$ cat config.mk
export PLATFORM = asap7
export DESIGN_NAME = autosym_eval
export DESIGN_NICKNAME = d
export VERILOG_FILES = /design/src/rtl/autosym_eval.sv
export SDC_FILE = /design/constraint.sdc
export NUM_CORES = 1
export LEC_CHECK = 0
export ABC_AREA = 1
export BUFFER_PORTS_ARGS = -buffer_cell BUFx2_ASAP7_75t_R
export CAP_MARGIN = 10
export CORE_AREA = 1.5 1.5 10.7 10
export CORNER = TC
export CTS_CLUSTER_DIAMETER = 30
export DETAILED_ROUTE_END_ITERATION = 16
export DIE_AREA = 0 0 12.2 11.5
export GPL_TIMING_DRIVEN = 0
export MAX_ROUTING_LAYER = M5
export PLACE_DENSITY_LB_ADDON = 0.08
export SLEW_MARGIN = 10
export SYNTH_ARGS = -nofsm -noshare
export SYNTH_HDL_FRONTEND = slang
export SYNTH_SLANG_ARGS = --single-unit
$ cat constraint.sdc
# times in ps, capacitances in fF
create_clock -name clk -period 309 [get_ports clk]
set_clock_uncertainty 15 [all_clocks]
set_input_delay 61.8 -clock clk [delete_from_list [all_inputs] [get_ports clk]]
set_output_delay 61.8 -clock clk [all_outputs]
set_load 5 [all_outputs]
$ cat src/rtl/autosym_eval.sv
// GF(2) linear projection of x onto K bits followed by a 2^K-entry truth-table lookup.
// Two-stage valid/ready pipeline; configuration is applied only while the pipeline is empty.
module autosym_eval #(
  parameter  int N  = 6,
  parameter  int K  = 3,
  parameter  int CW = 16,
  localparam int AW = (K > 1) ? $clog2(K) : 1
) (
  input  logic          clk,
  input  logic          rst_n,
  input  logic          in_valid,
  output logic          in_ready,
  input  logic [N-1:0]  x,
  output logic          out_valid,
  input  logic          out_ready,
  output logic          y,
  input  logic          cfg_row_we,
  input  logic [AW-1:0] cfg_row_addr,
  input  logic [N-1:0]  cfg_row_data,
  input  logic          cfg_tt_we,
  input  logic [K-1:0]  cfg_tt_addr,
  input  logic          cfg_tt_data,
  input  logic          cfg_inv_we,
  input  logic          cfg_inv_data,
  output logic          cfg_ready,
  output logic [CW-1:0] ones_count
);

  generate
    if (K < 1 || K > N) begin : g_bad_k
      $error("autosym_eval: K must satisfy 1 <= K <= N");
    end
  endgenerate

  logic [K-1:0][N-1:0] row_q;
  logic [(1<<K)-1:0]   tt_q;
  logic                inv_q;
  logic                s1_vld_q, s2_vld_q;
  logic [K-1:0]        z_q, z_d;
  logic                y_q, y_d;
  logic [CW-1:0]       cnt_q, cnt_d;
  logic                cfg_pending, cfg_fire, in_fire, out_fire;
  logic                s1_adv, s2_adv;

  // Each projected bit is the parity of the row-masked input.
  generate
    for (genvar j = 0; j < K; j++) begin : g_proj
      assign z_d[j] = ^(row_q[j] & x);
    end
  endgenerate

  assign y_d         = tt_q[z_q] ^ inv_q;
  assign cfg_pending = cfg_row_we | cfg_tt_we | cfg_inv_we;
  assign s2_adv      = !s2_vld_q | out_ready;
  assign s1_adv      = !s1_vld_q | s2_adv;
  // Reset gating keeps both handshakes low for the whole reset assertion.
  assign in_ready    = rst_n & !cfg_pending & s1_adv;
  assign cfg_ready   = rst_n & !s1_vld_q & !s2_vld_q;
  assign in_fire     = in_valid & in_ready;
  assign cfg_fire    = cfg_pending & cfg_ready;
  assign out_fire    = s2_vld_q & out_ready;

  assign cnt_d = (out_fire && y_q && cnt_q != {CW{1'b1}}) ? cnt_q + CW'(1) : cnt_q;

  always_ff @(posedge clk or negedge rst_n) begin
    if (!rst_n) begin
      for (int j = 0; j < K; j++) row_q[j] <= N'(1) << j;
      tt_q  <= '0;
      inv_q <= 1'b0;
    end else if (cfg_fire) begin
      for (int j = 0; j < K; j++)
        if (cfg_row_we && cfg_row_addr == AW'(j)) row_q[j] <= cfg_row_data;
      if (cfg_tt_we)  tt_q[cfg_tt_addr] <= cfg_tt_data;
      if (cfg_inv_we) inv_q <= cfg_inv_data;
    end
  end

  always_ff @(posedge clk or negedge rst_n) begin
    if (!rst_n) begin
      s1_vld_q <= 1'b0;
      s2_vld_q <= 1'b0;
      z_q      <= '0;
      y_q      <= 1'b0;
      cnt_q    <= '0;
    end else begin
      if (s1_adv) begin
        s1_vld_q <= in_fire;
        if (in_fire) z_q <= z_d;
      end
      if (s2_adv) begin
        s2_vld_q <= s1_vld_q;
        if (s1_vld_q) y_q <= y_d;
      end
      cnt_q <= cnt_d;
    end
  end

  assign out_valid  = s2_vld_q;
  assign y          = y_q;
  assign ones_count = cnt_q;

endmodule

==> results by group, run 1 <==
Layout
  – Layout net count: 446
  – Share of cells above drive strength 1: 0.302
  – End-of-flow core utilization: 0.679
  – N_diodes: 0
  – Number of standard cells in the layout, taps in and fillers out: 483
  – Syn-to-layout area delta: 21.2%

Clock tree
  – Buffer depth of the longest clock path: 2
  – Skew-Pair Late Insertion Delay: 58 ps
  – Number of CTS-inserted buffers: 5
  – CTS Root Cell: BUFx2_ASAP7_75t_R
  – Sink Count: 49
  – TritonCTS clock tree: built
  – Clock input transition at the sequential cells of the worst setup and hold paths: 47 ps
  – Number of levels in the clock H-tree: 2

Synth
  – Share of Yosys cell area claimed by the top area cell type: 0.432
  – Number of instances in the synthesized netlist: 309
  – Avg Inst Size Synth: 0.139 µm²
  – Post-synth top area cell: DFFASRHQNx1_ASAP7_75t_R
  – Count of unique library cells instantiated by Yosys: 26
  – Number of synthesized register bits: 49
  – Yosys warns: 1
  – Top cells by area in the synthesized netlist: DFFASRHQNx1_ASAP7_75t_R (43%), NAND2x1_ASAP7_75t_R (12%), XOR2x2_ASAP7_75t_R (8.2%)
  – Sequential cell area fraction in the yosys report: 0.432
  – Mapped cell area: 43.0 µm²

Setup path
  – Maximum cell stage delay along the critical path: approximately 71 ps
  – Worst R2R Setup Slack: about 9.7 ps
  – Path type of the worst setup path: reg -> out
  – Cells along the critical path: NOR2x1 -> NAND2x1 -> AND3x2 -> BUFx6f
  – Required arrival time at the worst endpoint: 232 ps
  – Worst Setup End Kind: output pin
  – CP startpoint kind: flop
  – Standard cell with the maximum stage delay on the critical path: DFFASRHQNx1_ASAP7_75t_R
  – Crit-path max FO: 2
  – Worst endpoint data arrival time: roughly 220 ps

Pwr
  – Power density over the cells: 11,300 nW/µm²
  – Worst ir drop on vdd: 3.39 mV
  – Lkg Pwr: 37.8 nW

STA
  – Tightest slew margin relative to the limit: 0.623
  – Highest achievable clock rate: 3320 MHz
  – Setup repair after global routing missed its margin: yes
  – Final max-slew violation count: 0
  – Final setup viols: 0
  – Hold Vio Cnt, Final: 0
  – Worst slew pin tran: 121 ps
  – Share of the clock period used by the worst path after layout: 0.974
  – Tmin final: approximately 300 ps

Placement
  – Routability cong.: between 0.5 and 0.6
  – Buffers added on ports: 45
  – Placed insts: about 460
  – Post-DP HPWL: 546 µm

Floorplan
  – Starting density of the core: 0.560
  – Vertical die dimension: 11.5 µm
  – Number of rows in the core area: 31
  – Die width: 12.2 µm
  – Area of the die: around 140 µm²
  – I/O pin cnt: 46
  – Placeable core region: 76.8 µm²

Detailed routing
  – Drt wl/cell: approximately 1.4 µm
  – Via count: approximately 2,800
  – Routed via count divided by cell count: 5.70
  – Iteration-0 DRC count of the detailed router: between 70 and 80
  – Number of nets with antenna violations after routing: 0
  – DRT Wirelength: 694 µm
  – Number of detailed-route iterations in the first pass: 3
  – Number of DRC violations after detailed routing: 0

Global route
  – All-Layer GR Usage: 0.0804
  – Via count of the first global-routing pass: 2,635
  – Remaining Overflow, GRT: 0
  – Largest net degree at the start of global routing: 52
  – First-pass GRT wire length: 1.15 mm

Min path
  – Path type of the worst min-delay path: in -> async

Flow run
  – Total of max-cap violations: 0

Outcome
  – Outcome: complete, no violations
[flip-flops by register name (all words and copies together) (netlist names)]
signal,count
row_q,18
s1_vld_q,1
ones_count,16
y,1
tt_q,8
inv_q,1
out_valid,1
z_q,3
[synthesized netlist by cell type]
cell and n:
AND3x4_ASAP7_75t_R 2, OA21x2_ASAP7_75t_R 7, BUFx3_ASAP7_75t_R 1, AND2x2_ASAP7_75t_R 12, AND3x2_ASAP7_75t_R 3, TIEHIx1_ASAP7_75t_R 1
OAI21x1_ASAP7_75t_R 19, NAND2x2_ASAP7_75t_R 1, NOR3x1_ASAP7_75t_R 2, INVx2_ASAP7_75t_R 2, NAND2x1_ASAP7_75t_R 57, AOI22x1_ASAP7_75t_R 4
AND4x2_ASAP7_75t_R 2, XOR2x2_ASAP7_75t_R 22, AOI21x1_ASAP7_75t_R 14, AO21x1_ASAP7_75t_R 10, AND3x1_ASAP7_75t_R 7, AO21x2_ASAP7_75t_R 1
INVx1_ASAP7_75t_R 49, DFFASRHQNx1_ASAP7_75t_R 49, NOR2x1_ASAP7_75t_R 32, BUFx6f_ASAP7_75t_R 5, NAND3x1_ASAP7_75t_R 1, OR3x1_ASAP7_75t_R 1
NOR2x2_ASAP7_75t_R 3, BUFx2_ASAP7_75t_R 2
[path summary, 6_finish.rpt]
check | startpoint | end | cells after the start
worst max-delay path | out_valid | in_ready | 4
worst min-delay path | rst_n | tt_q[7] | 1
worst max register to register | ones_count[1] | ones_count[8] | 7
worst min register to register | row_q[1] | row_q[1] | 1
max in group asynchronous | rst_n | row_q[7] | 1
min in group clk | cfg_row_data[3] | row_q[9] | 2
[layout by cell type, fill, tap and decap left out, drive strengths merged]
master and n:
OA21 7, NAND2 58, NOR3 2, BUF 71, NOR2 35, AND3 12
OR3 1, TIEHI 49, OAI21 19, AOI21 14, XOR2 22, AO21 11
DFFASRHQN 49, AND2 12, INV 52, NAND3 1, AND4 2, AOI22 4
[metal layers]
layer / wire length, µm / global-route usage / up-vias / share of wire
M4: 42 / 0.0183 / 34 / 0.061
M6: 0 / - / 0 / 0
M1: - / - / 1118 / -
M2: 289 / 0.140 / 1497 / 0.42
M3: 318 / 0.117 / 106 / 0.46
M7: 0 / - / - / 0
M5: 44 / 0.0274 / 0 / 0.063
[where the power goes]
part / switching [W] / internal (W)
sequential: 0.0000317 / 0.000210
clock: 0.0000621 / 0.0000453
combinational: 0.000132 / 0.000111
[metrics by stage]
step                      setup WS, ps  TNS, ps  instance area (µm²)  total power [W]  hold WS [ps]
after global routing             -1.55    -1.55                 52.2         0.000613         0.825
after detailed placement         -75.7    -1696                 50.2         0.000489          41.5
after floorplan                   39.0        0                 45.1         0.000450          20.1
final                             8.05        0                 52.2         0.000592          1.69
after CTS                       0.0678        0                 51.5         0.000592          1.73
after global placement           -75.6    -1669                 50.2         0.000487          41.1
[layout make-up]
class                           count  area [µm²]
Timing Repair Buffer               56        4.37
Tie cell                           49        2.14
Fill cell                         444        24.7
Sequential cell                    49        18.6
Buffer                              8       0.962
Inverter                           51        2.26
Tap cell                           62        1.81
Clock buffer                        7       0.773
Clock inverter                      1      0.0875
Multi-Input combinational cell    200        21.2
[worst max-delay path: cells and delay by family (launching register included)]
family                 cells  cell delay [ps]
AND/OR/NAND/NOR            3               74
buffers and inverters      1               21
flip-flops                 1               71
[kinds of logic after synthesis]
family	share of synthesized area
and+or+nand+nor	0.268
buffers and inverters	0.0749
AOI/OAI and AO/OA	0.142
DFF	0.432
xor gates and xnor gates	0.0820
other	0.00102
[what timing repair did]
item	4_1_cts	5_1_grt
hold endpoints to repair	0	1
resized for setup	3	4
setup endpoints to repair	13	2
pin swaps	1	2
hold buffers	0	1
setup buffers	4	6
(Power assumes the default switching activity.)
==> run 2: changes to the inputs <==
REMOVE_ABC_BUFFERS = 1   (was default)
==> run 2 against run 1 <==
Fmax barely moved; register-to-register slack improved by 16 ps; combinational power fell by 5%; critical path depth did not move; non-clock buffer count fell by 7; total power fell by 1.0%; sequential power rose by 4%; via count fell by 0.25%; hold slack got worse by 1.0 ps.
==> results by group, run 2 (synthesis gave the netlist of run 1 again) <==
Outcome
  – Outcome: complete, no violations (unchanged)

Pwr
  – Internal Power: 0.000365 W (was 0.000366 W)
  – Lkg Pwr: 36.2 nW (was 37.8 nW)
  – Fraction of power consumed by sequential logic: 0.427 (was 0.408)
  – Fraction of power spent switching nets: 0.378 (was 0.382)
  – Clk pwr share: 0.177 (was 0.181)
  – Power density over the cells: 11,400 nW/µm² (was 11,300 nW/µm²)
  – Total net switching power: 0.000221 W (was 0.000226 W)
  – Worst ir drop on vdd: 3.63 mV (was 3.39 mV)
  – Sum of internal, switching and leakage power: 0.000586 W (was 0.000592 W)
  – Combinational share of power: 0.396 (was 0.411)

Clock tree
  – TritonCTS clock tree: built (unchanged)
  – Skew-Pair Late Insertion Delay: 56 ps (was 58 ps)
  – CTS Root Cell: BUFx2_ASAP7_75t_R (unchanged)
  – Buffer depth of the longest clock path: 2 (unchanged)
  – Clock input transition at the sequential cells of the worst setup and hold paths: 43 ps (was 47 ps)
  – Number of CTS-inserted buffers: 5 (unchanged)
  – Sink Count: 49 (unchanged)
  – Number of levels in the clock H-tree: 2 (unchanged)

Floorplan
  – Area of the die: 140 µm² (unchanged)
  – I/O pin cnt: 46 (unchanged)
  – Placeable core region: 76.8 µm² (unchanged)
  – Vertical die dimension: 11.5 µm (unchanged)
  – Die width: 12.2 µm (unchanged)
  – Starting density of the core: 0.560 (unchanged)
  – Number of rows in the core area: 31 (unchanged)

Detailed routing
  – DRT Wirelength: 693 µm (was 694 µm)
  – Drt wl/cell: 1.46 µm (was 1.44 µm)
  – Number of nets with antenna violations after routing: 0 (unchanged)
  – Via count: 2,748 (was 2,755)
  – Number of DRC violations after detailed routing: 0 (unchanged)
  – Iteration-0 DRC count of the detailed router: 48 (was 78)
  – Routed via count divided by cell count: 5.77 (was 5.70)
  – Number of detailed-route iterations in the first pass: 2 (was 3)

Layout
  – Most common cell after layout, fill and taps aside: NAND2x1_ASAP7_75t_R (unchanged)
  – Layout net count: 439 (was 446)
  – Syn-to-layout area delta: 19.3% (was 21.2%)
  – End-of-flow core utilization: 0.668 (was 0.679)
  – Reg with most FFs: row_q (unchanged)
  – N_diodes: 0 (unchanged)
  – Number of flip-flops under the largest register name: 18 (unchanged)
  – Post-Layout Inst Area: 51.3 µm² (was 52.2 µm²)
  – Share of cells above drive strength 1: 0.292 (was 0.302)
  – Most used cells in the layout excluding fill and tap cells: NAND2x1_ASAP7_75t_R (57), INVx1_ASAP7_75t_R (49), BUFx2_ASAP7_75t_R (49), DFFASRHQNx1_ASAP7_75t_R (49), TIEHIx1_ASAP7_75t_R (49) (was NAND2x1_ASAP7_75t_R (57), BUFx2_ASAP7_75t_R (50), INVx1_ASAP7_75t_R (49), DFFASRHQNx1_ASAP7_75t_R (49), TIEHIx1_ASAP7_75t_R (49))

Setup path
  – Worst R2R Start: ones_count[1] (unchanged)
  – Crit-path max FO: 2 (unchanged)
  – Required arrival time at the worst endpoint: 232 ps (about the same)
  – Path type of the worst setup path: reg -> out (unchanged)
  – Number of cells on the worst reg-to-reg path: 8 (was 7)
  – Worst R2R Setup Slack: 26 ps (was 10 ps)
  – Destination of the worst register-to-register timing path: ones_count[3] (was ones_count[8])
  – Worst Setup End Kind: output pin (unchanged)
  – CP startpoint kind: flop (unchanged)
  – Worst endpoint data arrival time: 224 ps (about the same)

Min path
  – Path type of the worst min-delay path: in -> async (unchanged)

STA
  – Tightest slew margin relative to the limit: 0.578 (was 0.623)
  – Tmin final: 301 ps (about the same)
  – Share of the clock period used by the worst path after layout: 0.975 (was 0.974)
  – Final max-slew violation count: 0 (unchanged)
  – Worst hold margin: 0.680 ps (was 1.69 ps)
  – Highest achievable clock rate: 3320 MHz (about the same)
  – Worst slew pin tran: 135 ps (was 121 ps)
  – Final setup slack of the worst path: 7.84 ps (was 8.05 ps)
  – Setup repair after global routing missed its margin: yes (unchanged)
  – Final setup viols: 0 (unchanged)
  – Hold Vio Cnt, Final: 0 (unchanged)

Global route
  – Largest net degree at the start of global routing: 52 (unchanged)
  – All-Layer GR Usage: 0.0802 (was 0.0804)
  – Via count of the first global-routing pass: 2,609 (was 2,635)
  – First-pass GRT wire length: 1.15 mm (about the same)
  – Remaining Overflow, GRT: 0 (unchanged)

Flow run
  – Total of max-cap violations: 0 (unchanged)

Placement
  – Buffers added on ports: 45 (unchanged)
  – Routability cong.: 0.556 (was 0.538)
  – Area after detailed placement: 49.6 µm² (was 50.2 µm²)
  – Post-DP HPWL: 541 µm (was 546 µm)
  – Pre-CTS setup slack: -69.4 ps (was -75.7 ps)
-- run 2: changes by cell type in the layout (fill, tap and decap cells not counted), sizes merged --
cell / before / now
BUF: 71 / 65
INV: 52 / 51
-- run 2: how the worst max path moves through the flow --
stage,end,from,depth (start not counted),slack (ps)
after floorplan,ones_count[11],ones_count[1],6,-25
after global placement,row_q[1],rst_n,6,-64
after detailed placement,row_q[12],rst_n,6,-69
after CTS,cfg_ready,out_valid,3,3
after global routing,in_ready,out_valid,4,-4
final,in_ready,out_valid,4,8
-- run 2: cell type report --
class	instances	area, µm²
Clock buffer	8	0.846
Sequential cell	49	18.6
Timing Repair Buffer	57	4.49
Multi-Input combinational cell	200	21.2
Tie cell	49	2.14
Fill cell	456	25.5
Inverter	51	2.26
Tap cell	62	1.81
-- run 2: metrics by stage --
stage	TNS, ps	instances
after floorplan	-106	349
after global placement	-2074	456
after detailed placement	-1748	458
after CTS	0	473
after global routing	-3.86	476
final	0	476
-- run 2: per-layer routing --
layer	part of all wire	routed length, µm	track usage	up-vias
M1	-	-	-	1104
M2	0.42	290	0.147	1506
M3	0.45	315	0.113	111
M4	0.076	53	0.0209	27
M5	0.048	33	0.0219	0
M6	0	0	-	0
M7	0	0	-	-
-- run 2: what timing repair did --
item                                    4_1_cts  5_1_grt
endpoints found under the setup margin       24        5
gates resized for setup                       4        1
hold buffers                                  0        1
endpoints found under the hold margin         0        1
setup buffers                                 7        2
pin swaps                                     1        2
-- run 2: power by group through the flow --
stage	sequential (W)	clock (W)	combinational, W
finish	0.000250	0.000104	0.000232
global route	0.000253	0.000111	0.000245
CTS	0.000250	0.000106	0.000233
detailed placement	0.000258	0	0.000227
global placement	0.000258	0	0.000223
floorplan	0.000253	0	0.000191
-- run 2: worst max-delay path: stages (launching register included) --
cell,delay [ps]
DFFASRHQNx1_ASAP7_75t_R,71
NOR2x1_ASAP7_75t_R,19
NAND2x1_ASAP7_75t_R,19
AND3x2_ASAP7_75t_R,33
BUFx3_ASAP7_75t_R,26
